<file path="src/rtl/pong_pkg.sv">
// pong_pkg: shared Pong definitions.
//   match_state_t   - match sequencing states for paddle_serve_ctrl
//   *_DEF           - default playfield geometry shared with ball/video blocks
//   paddle_y_reset  - centered paddle top edge for a given geometry
//   PADDLE_Y_RESET  - centered paddle top edge for the default geometry
package pong_pkg;

   typedef enum logic [1:0] {
      SERVE_WAIT = 2'd0,
      PLAY       = 2'd1,
      POINT      = 2'd2,
      GAME_OVER  = 2'd3
   } match_state_t;

   localparam int FIELD_H_DEF  = 480;
   localparam int PADDLE_H_DEF = 64;
   localparam int Y_W_DEF      = 10;

   function automatic int paddle_y_reset(input int field_h, input int paddle_h);
      return (field_h - paddle_h) / 2;
   endfunction

   localparam int PADDLE_Y_RESET = paddle_y_reset(FIELD_H_DEF, PADDLE_H_DEF);

endpackage

</file>
<file path="src/rtl/paddle_axis.sv">
// paddle_axis: one player's paddle Y.
//   Collects up/down step pulses in a saturating signed accumulator and applies
//   them once per frame as y <- clamp(y + pend*STEP, 0, FIELD_H-PADDLE_H).
// Ports:
//   clk, reset  - clock, synchronous active-high reset
//   frame_tick  - one-cycle pulse per frame; applies and clears the accumulator
//   up, down    - one-cycle step pulses (up = toward y=0)
//   recenter    - forces the paddle back to the centered position
//   y           - top edge of the paddle
module paddle_axis
   import pong_pkg::*;
#(
   parameter int FIELD_H     = FIELD_H_DEF,
   parameter int PADDLE_H    = PADDLE_H_DEF,
   parameter int STEP        = 8,
   parameter int MAX_PENDING = 7,
   parameter int Y_W         = Y_W_DEF
) (
   input  logic           clk,
   input  logic           reset,
   input  logic           frame_tick,
   input  logic           up,
   input  logic           down,
   input  logic           recenter,
   output logic [Y_W-1:0] y
);

   localparam int PW = $clog2(MAX_PENDING + 1) + 1;
   localparam int SW = Y_W + PW + $clog2(STEP + 1) + 2;

   localparam logic signed [PW:0]   PMAX_E = (PW+1)'(MAX_PENDING);
   localparam logic signed [PW:0]   ONE_E  = (PW+1)'(1);
   localparam logic signed [PW-1:0] PMAX   = PW'(MAX_PENDING);
   localparam logic signed [PW-1:0] PMIN   = -PW'(MAX_PENDING);
   localparam logic signed [SW-1:0] STEP_S = SW'(STEP);
   localparam logic signed [SW-1:0] YMAX_S = SW'(FIELD_H - PADDLE_H);
   localparam logic [Y_W-1:0]       YMAX   = Y_W'(FIELD_H - PADDLE_H);
   localparam logic [Y_W-1:0]       Y_RST  = Y_W'(paddle_y_reset(FIELD_H, PADDLE_H));

   logic [Y_W-1:0]       r_y;
   logic signed [PW-1:0] r_pend;
   logic signed [PW-1:0] w_pend_next;
   logic signed [PW:0]   w_pend_sum;
   logic signed [SW-1:0] w_sum;
   logic [Y_W-1:0]       w_y_next;

   // A pulse landing in the tick cycle starts the next frame's accumulator.
   always_comb begin
      w_pend_sum = frame_tick ? '0 : (PW+1)'(r_pend);
      if (up && !down)
         w_pend_sum = w_pend_sum - ONE_E;
      else if (down && !up)
         w_pend_sum = w_pend_sum + ONE_E;
      if (w_pend_sum > PMAX_E)
         w_pend_next = PMAX;
      else if (w_pend_sum < -PMAX_E)
         w_pend_next = PMIN;
      else
         w_pend_next = PW'(w_pend_sum);
   end

   always_comb begin
      w_sum = $signed({{(SW-Y_W){1'b0}}, r_y}) + SW'(r_pend) * STEP_S;
      if (w_sum[SW-1])
         w_y_next = '0;
      else if (w_sum > YMAX_S)
         w_y_next = YMAX;
      else
         w_y_next = w_sum[Y_W-1:0];
   end

   always_ff @(posedge clk) begin
      if (reset || recenter) begin
         r_y    <= Y_RST;
         r_pend <= '0;
      end else begin
         r_pend <= w_pend_next;
         if (frame_tick)
            r_y <= w_y_next;
      end
   end

   assign y = r_y;

endmodule

</file>
<file path="src/rtl/paddle_serve_ctrl.sv">
// paddle_serve_ctrl: two-player paddle and serve controller for Pong.
//   Two paddle_axis instances track paddle Y; a match FSM sequences
//   serve / rally / point hold / game over from buttons and point reports.
// Ports:
//   clk, reset                 - clock, synchronous active-high reset
//   frame_tick                 - one-cycle pulse per frame
//   up_l, down_l, button_l     - left player controls
//   up_r, down_r, button_r     - right player controls
//   point_l, point_r           - one-cycle pulse, left/right player scored
//   paddle_y_l, paddle_y_r     - paddle top edges
//   score_l, score_r           - scores
//   serve_side                 - 0 = left serves, 1 = right serves
//   serve_go                   - one-cycle ball launch pulse
//   ball_enable                - ball may move/collide
//   game_over                  - high in GAME_OVER
module paddle_serve_ctrl
   import pong_pkg::*;
#(
   parameter int FIELD_H     = FIELD_H_DEF,
   parameter int PADDLE_H    = PADDLE_H_DEF,
   parameter int STEP        = 8,
   parameter int MAX_PENDING = 7,
   parameter int HOLD_FRAMES = 60,
   parameter int WIN_SCORE   = 9,
   parameter int Y_W         = Y_W_DEF
) (
   input  logic           clk,
   input  logic           reset,
   input  logic           frame_tick,
   input  logic           up_l,
   input  logic           down_l,
   input  logic           button_l,
   input  logic           up_r,
   input  logic           down_r,
   input  logic           button_r,
   input  logic           point_l,
   input  logic           point_r,
   output logic [Y_W-1:0] paddle_y_l,
   output logic [Y_W-1:0] paddle_y_r,
   output logic [3:0]     score_l,
   output logic [3:0]     score_r,
   output logic           serve_side,
   output logic           serve_go,
   output logic           ball_enable,
   output logic           game_over
);

   localparam int         HW        = $clog2(HOLD_FRAMES + 1);
   localparam logic [HW-1:0] HOLD_LAST = HW'(HOLD_FRAMES - 1);
   localparam logic [3:0] WIN       = 4'(WIN_SCORE);

   match_state_t  r_state;
   logic [HW-1:0] r_hold;
   logic [3:0]    r_score_l, r_score_r;
   logic          r_btn_l_q, r_btn_r_q;
   logic          r_serve_side, r_serve_go, r_ball_en, r_game_over;

   logic w_rise_l, w_rise_r, w_serve_rise, w_recenter;

   assign w_rise_l     = button_l && !r_btn_l_q;
   assign w_rise_r     = button_r && !r_btn_r_q;
   assign w_serve_rise = r_serve_side ? w_rise_r : w_rise_l;
   assign w_recenter   = (r_state == GAME_OVER) && (w_rise_l || w_rise_r);

   always_ff @(posedge clk) begin
      if (reset) begin
         r_state      <= SERVE_WAIT;
         r_hold       <= '0;
         r_score_l    <= '0;
         r_score_r    <= '0;
         // History of 1 keeps a button held through reset from serving.
         r_btn_l_q    <= 1'b1;
         r_btn_r_q    <= 1'b1;
         r_serve_side <= 1'b0;
         r_serve_go   <= 1'b0;
         r_ball_en    <= 1'b0;
         r_game_over  <= 1'b0;
      end else begin
         r_btn_l_q  <= button_l;
         r_btn_r_q  <= button_r;
         r_serve_go <= 1'b0;
         case (r_state)
            SERVE_WAIT: begin
               if (w_serve_rise) begin
                  r_serve_go <= 1'b1;
                  r_ball_en  <= 1'b1;
                  r_state    <= PLAY;
               end
            end
            PLAY: begin
               r_hold <= '0;
               if (point_l && point_r) begin
                  // Simultaneous points cancel: no score, same server.
                  r_ball_en <= 1'b0;
                  r_state   <= POINT;
               end else if (point_l) begin
                  r_score_l    <= r_score_l + 4'd1;
                  r_serve_side <= 1'b1;
                  r_ball_en    <= 1'b0;
                  if (r_score_l + 4'd1 == WIN) begin
                     r_game_over <= 1'b1;
                     r_state     <= GAME_OVER;
                  end else begin
                     r_state <= POINT;
                  end
               end else if (point_r) begin
                  r_score_r    <= r_score_r + 4'd1;
                  r_serve_side <= 1'b0;
                  r_ball_en    <= 1'b0;
                  if (r_score_r + 4'd1 == WIN) begin
                     r_game_over <= 1'b1;
                     r_state     <= GAME_OVER;
                  end else begin
                     r_state <= POINT;
                  end
               end
            end
            POINT: begin
               if (frame_tick) begin
                  if (r_hold == HOLD_LAST) begin
                     r_hold  <= '0;
                     r_state <= SERVE_WAIT;
                  end else begin
                     r_hold <= r_hold + 1'b1;
                  end
               end
            end
            GAME_OVER: begin
               if (w_recenter) begin
                  r_score_l    <= '0;
                  r_score_r    <= '0;
                  r_serve_side <= 1'b0;
                  r_game_over  <= 1'b0;
                  r_state      <= SERVE_WAIT;
               end
            end
            default: r_state <= SERVE_WAIT;
         endcase
      end
   end

   paddle_axis #(
      .FIELD_H(FIELD_H), .PADDLE_H(PADDLE_H), .STEP(STEP),
      .MAX_PENDING(MAX_PENDING), .Y_W(Y_W)
   ) u_axis_l (
      .clk(clk), .reset(reset), .frame_tick(frame_tick),
      .up(up_l), .down(down_l), .recenter(w_recenter), .y(paddle_y_l)
   );

   paddle_axis #(
      .FIELD_H(FIELD_H), .PADDLE_H(PADDLE_H), .STEP(STEP),
      .MAX_PENDING(MAX_PENDING), .Y_W(Y_W)
   ) u_axis_r (
      .clk(clk), .reset(reset), .frame_tick(frame_tick),
      .up(up_r), .down(down_r), .recenter(w_recenter), .y(paddle_y_r)
   );

   assign score_l     = r_score_l;
   assign score_r     = r_score_r;
   assign serve_side  = r_serve_side;
   assign serve_go    = r_serve_go;
   assign ball_enable = r_ball_en;
   assign game_over   = r_game_over;

endmodule

</file>
<file path="config.mk">
export PLATFORM = asap7
export DESIGN_NAME = paddle_serve_ctrl
export DESIGN_NICKNAME = d
export VERILOG_FILES = /design/src/rtl/pong_pkg.sv /design/src/rtl/paddle_axis.sv /design/src/rtl/paddle_serve_ctrl.sv
export SDC_FILE = /design/constraint.sdc
export NUM_CORES = 1
export LEC_CHECK = 0
export BUFFER_PORTS_ARGS = -buffer_cell BUFx2_ASAP7_75t_R
export CAP_MARGIN = 20
export CORE_MARGIN = 1.2
export CORE_UTILIZATION = 65
export CORNER = WC
export CTS_BUF_LIST = BUFx4_ASAP7_75t_R BUFx8_ASAP7_75t_R
export DETAILED_ROUTE_END_ITERATION = 8
export PLACE_DENSITY = 0.89
export SYNTH_ARGS = -nofsm -noshare
export SYNTH_HDL_FRONTEND = slang
export SYNTH_SLANG_ARGS = --single-unit
export TNS_END_PERCENT = 50
</file>
<file path="constraint.sdc">
# times in ps, capacitances in fF
create_clock -name clk -period 1150 [get_ports clk]
set_input_delay 115 -clock clk [delete_from_list [all_inputs] [get_ports clk]]
set_output_delay 115 -clock clk [all_outputs]
set_load 2 [all_outputs]
</file>
==> reports/results.tsv, run 1 <==
stage	metric	value	unit
logic_synthesis	sequential element share of the synthesized area	26.31	%
clock_tree	Root Buffer	BUFx4	
placed_design	global placement routability congestion	0.5675	
sta	post-route setup slack	535.0	ps
setup_path	startpoint types	flop	
sta	unrepaired setup endpoints after global routing	no	
setup_path	slowest library cell on the worst path	DFFHQNx1	
global_routing	global-route wire length before repair	1378	um
placed_design	area of placed instances	48.01	um2
logic_synthesis	synthesized flop and latch total	42	
clock_tree	worst-case clock buffer depth	2	
logic_synthesis	Avg Synthesized Cell Area	0.1158	um2
min_path	Worst Hold Path Cells	2	
min_path	Hold Crit Start	button_r	
sta	transition time at the pin with the least slew margin	191.1	ps
setup_path	depth of the worst register-to-register path	10	
logic_synthesis	share of the synthesized area in the top cell type	26.31	%
die	area of the core	67.80	um2
routing	detailed-route wire length	816	um
clock_tree	CTS Sinks	42	
setup_path	Worst Path Required	1219	ps
setup_path	cell-by-cell trace of the critical path	OR2x2 -> FAx1 -> FAx1 -> AO21x1 -> AND4x1 -> INVx1 -> AND3x1 -> OA31x2 -> AND4x1 -> OR2x2	
placed_design	Placement Setup Slack	536.1	ps
sta	number of hold-slack violations in the final timing report	0	
routing	post-DR wirelength/cell	1.714	um
clock_tree	maximum level of the CTS H-tree	2	
power_and_ir_drop	power density over the cells	2270	nW/um2
clock_tree	CTS tree	built	
layout	diode insertion count for antenna repair	0	
clock_tree	clock transition time at the flip-flop clock pins of the worst setup and hold paths	42	ps
logic_synthesis	cell area after synthesis	46.55	um2
setup_path	FF-to-FF End	u_axis_l.y[3]	
clock_tree	worst skew pair latency	84	ps
layout	layout cell share with drive strength beyond 1	30.29	%
sta	final worst clock skew	6.226	ps
logic_synthesis	synth warn	1	
die	num ports	43	
job	max-cap violations	0	
die	overall die height	10.86	um
global_routing	global route overflow	0	
sta	number of setup violations in the final report	0	
routing	vias after detailed routing	3535	
min_path	Hold Path End	r_btn_r_q	
layout	number of nets in the layout	429	
setup_path	worst r2r src	u_axis_l.r_pend[0]	
clock_tree	post-CTS sizing	0	
global_routing	GRT Resource Usage Total	8.348	%
sta	final period demand of the worst path	615.0	ps
routing	vias per inst	7.426	
sta	final worst-path cycle share	53.48	%
die	area of the die	118.0	um2
sta	final count of pins violating max slew	0	
global_routing	pin count of the biggest net entering global routing	31	
power_and_ir_drop	worst vdd rail ir drop	0.8126	mV
min_path	HP Class	input port to flop	
die	Cell Rows	30	
setup_path	category of the most critical setup path	flop to flop	
sta	achievable frequency	1626	MHz
clock_tree	number of buffers added by the clock tree synthesis step	5	
layout	Final Util	71.94	%
setup_path	critical path peak fanout	9	
layout	P&R area growth vs syn	4.760	%
setup_path	minimum setup slack among reg-to-reg paths	535	ps
logic_synthesis	unique cell type count in the Yosys netlist	41	
outcome	run status	completed	
routing	router iterations before antenna repair	6	
logic_synthesis	dominant cell type by area after synthesis	DFFHQNx1	
global_routing	number of global-route vias before repair	3208	
setup_path	arrival time at the worst endpoint	684	ps
placed_design	Buffers on Ports	34	
clock_tree	Post-CTS Hold Fix Bufs	0	
power_and_ir_drop	LEAKAGE	598.6	nW
layout	post-route design area	48.77	um2
routing	number of DRC markers after the initial detailed-route iteration	167	
routing	count of unresolved DRC violations after routing	0	
clock_tree	Post-CTS Setup Bufs	0	
routing	Antenna Violating Nets Remaining	0	
placed_design	DP Wirelength	625.4	um
die	effective utilization at floorplan	68.67	%
logic_synthesis	number of standard cells after synthesis	402	
sta	worst slew margin relative to its limit	40.29	%
logic_synthesis	dominant cells by area after synthesis	DFFHQNx1 26%, AO21x1 5.8%, INVx1 5.2%	
setup_path	Worst setup EP type	flop	
sta	Final TNS setup	0	ps
die	width of the die	10.86	um
setup_path	Worst path max stage delay	125	ps
-- cells by family after synthesis --
logic type / share of synthesized area, %
other: 0.09396
adders and majority gates: 2.161
and+or+nand+nor: 28.09
DFF: 26.31
buffers and inverters: 11.78
AOI/OAI and AO/OA: 26.03
xor gates and xnor gates: 5.543
-- stage by stage --
stage	hold WS, ps	power [W]	instances
2_1_floorplan	76.38	0.00008864	409
3_3_place_gp	83.94	0.00009170	468
3_5_place_dp	85.15	0.00009252	468
4_1_cts	63.34	0.0001106	476
5_1_grt	61.75	0.0001145	476
6_report	63.35	0.0001107	476
-- placed cells by master, fill, tap and decap left out, drive strengths merged, types with 8 or more instances in the layout --
master and count:
AND4 8, NAND2 17, AO221 9, AO32 8, AND2 17, INV 58
TIELO 8, OAI21 9, NOR2 22, AO21 31, AOI21 15, OA21 15
BUF 39, XNOR2 13, OR3 21, DFFHQN 42, AND3 21, OR2 19
-- where the power goes --
part	internal [W]	switching, W
logic	0.0000220	0.0000211
clock network	0.00000716	0.0000121
registers	0.0000402	0.00000762
-- how the worst max path moves through the flow --
stage / start / end / slack (ps) / cells after the start
after floorplan: u_axis_l.r_pend[0] / u_axis_l.y[3] / 565 / 11
after global placement: u_axis_l.r_pend[0] / u_axis_l.y[3] / 549 / 10
after detailed placement: u_axis_l.r_pend[0] / u_axis_l.y[3] / 536 / 10
after CTS: u_axis_l.r_pend[0] / u_axis_l.y[3] / 537 / 10
after global routing: u_axis_l.r_pend[0] / u_axis_l.y[3] / 512 / 10
final: u_axis_l.r_pend[0] / u_axis_l.y[3] / 535 / 10
-- per-layer routing --
metal	up-vias	wire [um]	GRT usage, %
M3	257	396	16.65
M2	1863	299	19.08
M1	1388	-	-
M7	-	0	0
M6	0	0	0
M5	0	21	1.926
M4	27	98	2.660
-- critical path, delay by kind of cell, from the launching register on --
kind                       cells  cell delay [ps]
and+or+nand+nor                5              219
adders and majority gates      2              131
DFF                            1              125
AOI/OAI and AO/OA              2              110
buffers and inverters          1               16
-- area by class of cell --
class / count / area [um2]
Multi-Input combinational cell: 269 / 28.78
Tap cell: 60 / 1.750
Timing Repair Buffer: 34 / 2.479
Tie cell: 8 / 0.3499
Clock buffer: 5 / 0.5103
Clock inverter: 3 / 0.2479
Inverter: 55 / 2.406
Sequential cell: 42 / 12.25
Fill cell: 359 / 19.03
-- cell usage after synthesis --
cell,n
INVx1,55
DFFHQNx1,42
AO21x1,31
BUFx2,26
NOR2x1,22
OR3x1,21
AND3x1,20
OR2x2,18
AND2x2,17
NAND2x1,17
AOI21x1,15
OA21x2,15
XNOR2x2,12
AO221x1,9
OAI21x1,9
AO32x1,8
AND4x1,7
OA211x2,7
OR4x1,7
OR5x1,7
BUFx6f,5
BUFx4f,3
FAx1,3
MAJx2,3
XOR2x2,3
AO222x2,2
AO31x2,2
AOI211x1,2
NAND3x1,2
AND3x2,1
AND4x2,1
AND5x1,1
AO22x1,1
AOI221x1,1
BUFx4,1
OA22x2,1
OA31x2,1
OAI22x1,1
OR2x4,1
TIELOx1,1
XNOR2x1,1
-- registers in the layout (all words and copies together) (netlist names) --
name             count
u_axis_l.y           6
u_axis_r.y           6
ball_enable          1
r_hold               6
score_l              4
score_r              4
serve_go             1
u_axis_r.r_pend      4
game_over            1
r_btn_l_q            1
r_state              2
u_axis_l.r_pend      4
serve_side           1
r_btn_r_q            1
Power figures use the tool's default switching activity.
==> run 2: changes to the inputs <==
CORE_UTILIZATION = 55   (was 65)
PLACE_DENSITY = 0.8   (was 0.89)
clock period = 555 ps   (was 1150 ps; I/O delays follow)
==> run 2 against run 1 <==
Net effect:
- sequential power increased by 96%
- sequential share of layout area decreased by 0.67 points
- utilization decreased by 10 points
- critical path depth unchanged
- non-clock buffer count increased by 16
- flip-flop and latch count unchanged
- maximum frequency increased by 14%
- clock skew decreased by 0.24 ps
- power increased by 110%
- routed wire length increased by 1.5%
- largest cell class unchanged
- highest routed layer unchanged
==> reports/results.tsv, run 2 (synthesis gave the netlist of run 1 again) <==
stage	metric	value	unit	change
sta	tightest hold margin	5.076	ps	-58.28 ps
clock_tree	clock transition time at the flip-flop clock pins of the worst setup and hold paths	40	ps	about the same
routing	vias after detailed routing	3484		-1.4%
routing	detailed-route wire length	828	um	+1.5%
layout	layout cell share with drive strength beyond 1	33.10	%	+2.8 points
sta	final count of pins violating max slew	0		unchanged
die	num ports	43		unchanged
setup_path	Worst Path Required	635	ps	-584 ps
routing	router iterations before antenna repair	4		-2
layout	area of the multi-input gates	28.80	um2	about the same
routing	count of unresolved DRC violations after routing	0		unchanged
min_path	HP Class	input port to flop		
clock_tree	maximum level of the CTS H-tree	2		unchanged
setup_path	Worst path max stage delay	85	ps	-40 ps
placed_design	Placement Setup Slack	17.29	ps	-518.8 ps
min_path	Hold Path End	r_btn_r_q		
sta	post-route setup slack	16.64	ps	-518.4 ps
layout	area of all sequential standard cells	12.25	um2	unchanged
routing	number of DRC markers after the initial detailed-route iteration	123		-26%
layout	diode insertion count for antenna repair	0		unchanged
setup_path	FF-to-FF End	u_axis_r.y[3]		
layout	most frequent cells in the layout	55 x INVx1, 47 x BUFx2, 42 x DFFHQNx1, 31 x AO21x1, 22 x NOR2x1		
setup_path	slowest library cell on the worst path	DFFHQNx1		
clock_tree	worst skew pair latency	83	ps	about the same
setup_path	arrival time at the worst endpoint	618	ps	-66 ps
setup_path	depth of the worst register-to-register path	10		unchanged
clock_tree	worst-case clock buffer depth	2		unchanged
power_and_ir_drop	worst vdd rail ir drop	1.467	mV	+80%
sta	achievable frequency	1858	MHz	+14%
min_path	Worst Hold Path Cells	2		unchanged
global_routing	global-route wire length before repair	1384	um	+0.44%
clock_tree	CTS tree	built		
sta	final period demand of the worst path	538.4	ps	-76.62 ps
global_routing	global route overflow	0		unchanged
die	effective utilization at floorplan	57.25	%	-11 points
power_and_ir_drop	power density over the cells	4599	nW/um2	+100%
routing	post-DR wirelength/cell	1.663	um	-3.0%
sta	worst slew margin relative to its limit	49.30	%	+9.0 points
setup_path	Worst setup EP type	flop		
sta	final worst clock skew	5.984	ps	-0.2427 ps
layout	P&R area growth vs syn	7.642	%	
sta	number of hold-slack violations in the final timing report	0		unchanged
job	max-cap violations	0		unchanged
layout	number of nets in the layout	445		+3.7%
setup_path	Worst path most repeated cell	NAND3x1		
sta	number of setup violations in the final report	0		unchanged
global_routing	number of global-route vias before repair	3198		-0.31%
clock_tree	Post-CTS Setup Bufs	0		unchanged
die	area of the die	134.6	um2	+14%
setup_path	minimum setup slack among reg-to-reg paths	17	ps	-518 ps
setup_path	cell-by-cell trace of the critical path	OR2x4 -> FAx1 -> INVx1 -> MAJx2 -> BUFx2 -> NAND3x1 -> NAND3x1 -> AO222x2 -> OA211x2 -> OA21x2		
setup_path	number of buffer and inverter stages on the critical path	2		+1
outcome	run status	completed		
setup_path	category of the most critical setup path	flop to flop		
layout	most common cell after layout, fill and taps aside	INVx1		
min_path	Hold Crit Start	button_r		
routing	vias per inst	6.996		-5.8%
setup_path	worst r2r src	u_axis_r.r_pend[0]		
routing	Antenna Violating Nets Remaining	0		unchanged
clock_tree	number of buffers added by the clock tree synthesis step	5		unchanged
die	Cell Rows	33		+10%
layout	Final Util	61.63	%	-10 points
layout	fill cell count	457		+27%
die	area of the core	81.31	um2	+20%
global_routing	GRT Resource Usage Total	7.563	%	-0.79 points
setup_path	critical path peak fanout	5		-4
clock_tree	CTS Sinks	42		unchanged
setup_path	critical path's top delay family	compound AO/OA/AOI/OAI gates		
placed_design	Buffers on Ports	34		unchanged
setup_path	startpoint types	flop		
clock_tree	Root Buffer	BUFx4		
power_and_ir_drop	LEAKAGE	618.9	nW	+3.4%
sta	unrepaired setup endpoints after global routing	yes		
die	width of the die	11.60	um	+6.8%
sta	final worst-path cycle share	97.00	%	+44 points
die	overall die height	11.60	um	+6.8%
global_routing	pin count of the biggest net entering global routing	18		-42%
sta	transition time at the pin with the least slew margin	162.2	ps	-28.84 ps
placed_design	global placement routability congestion	0.5518		-2.8%
placed_design	DP Wirelength	647.1	um	+3.5%
==> run 2: changes by cell type in the layout (fill, tap and decap cells not counted), sizes merged <==
cell  delta
BUF     +16
==> run 2: cell type report <==
| type | count | area share, % |
|---|---|---|
| clock buffer | 5 | 1.018 |
| multi-input combinational | 269 | 57.46 |
| clock inverter | 3 | 0.3782 |
| timing repair buffer | 50 | 7.361 |
| tie | 8 | 0.6983 |
| inverter | 55 | 4.801 |
| sequential | 42 | 24.44 |
| tap | 66 | 3.841 |
==> run 2: power by group <==
part           switching (W)   total, W  internal, W
Sequential         0.0000102  0.0000937    0.0000833
Clock              0.0000235  0.0000377    0.0000141
Combinational      0.0000500  0.0000991    0.0000486
==> run 2: metrics by stage <==
step	cells	instance area [um2]	power (W)	TNS, ps
after detailed placement	490	49.40	0.0001951	0
final	498	50.11	0.0002305	0
after floorplan	409	46.89	0.0001831	-25.59
after global placement	490	49.40	0.0001941	0
after CTS	498	50.10	0.0002307	0
after global routing	498	50.11	0.0002388	-0.5356
==> run 2: timing repair <==
action                                  in CTS  in global routing
endpoints found under the hold margin        0                  0
endpoints found under the setup margin       0                  2
resized for setup                            0                  1
hold buffers                                 0                  0
==> run 2: worst max path at each step <==
stage / to / depth (start not counted) / start / slack [ps]
after detailed placement: u_axis_l.y[3] / 10 / u_axis_l.y[3] / 17
after global routing: u_axis_r.y[3] / 10 / u_axis_r.r_pend[0] / -0.5
final: u_axis_r.y[3] / 10 / u_axis_r.r_pend[0] / 17
after floorplan: u_axis_l.y[3] / 11 / u_axis_l.r_pend[0] / -15
after CTS: u_axis_r.y[3] / 8 / u_axis_r.r_pend[0] / 12
after global placement: u_axis_r.y[3] / 8 / u_axis_r.r_pend[0] / 20
==> run 2: worst register-to-register path, delay by kind of cell, from the launching register on <==
family | cells | stage delay [ps]
AO/OA/AOI/OAI | 3 | 176
adder cells (fa/ha/maj) | 2 | 92
buffers and inverters | 2 | 66
flip-flops | 1 | 85
AND/OR/NAND/NOR | 3 | 118
==> run 2: per-layer routing <==
metal | GRT usage, % | vias to the layer above | routed length (um)
M7 | 0 | - | 0
M3 | 16.06 | 205 | 417
M5 | 1.851 | 0 | 26
M2 | 16.36 | 1829 | 306
M6 | 0 | 0 | 0
M1 | - | 1419 | -
M4 | 2.324 | 31 | 78
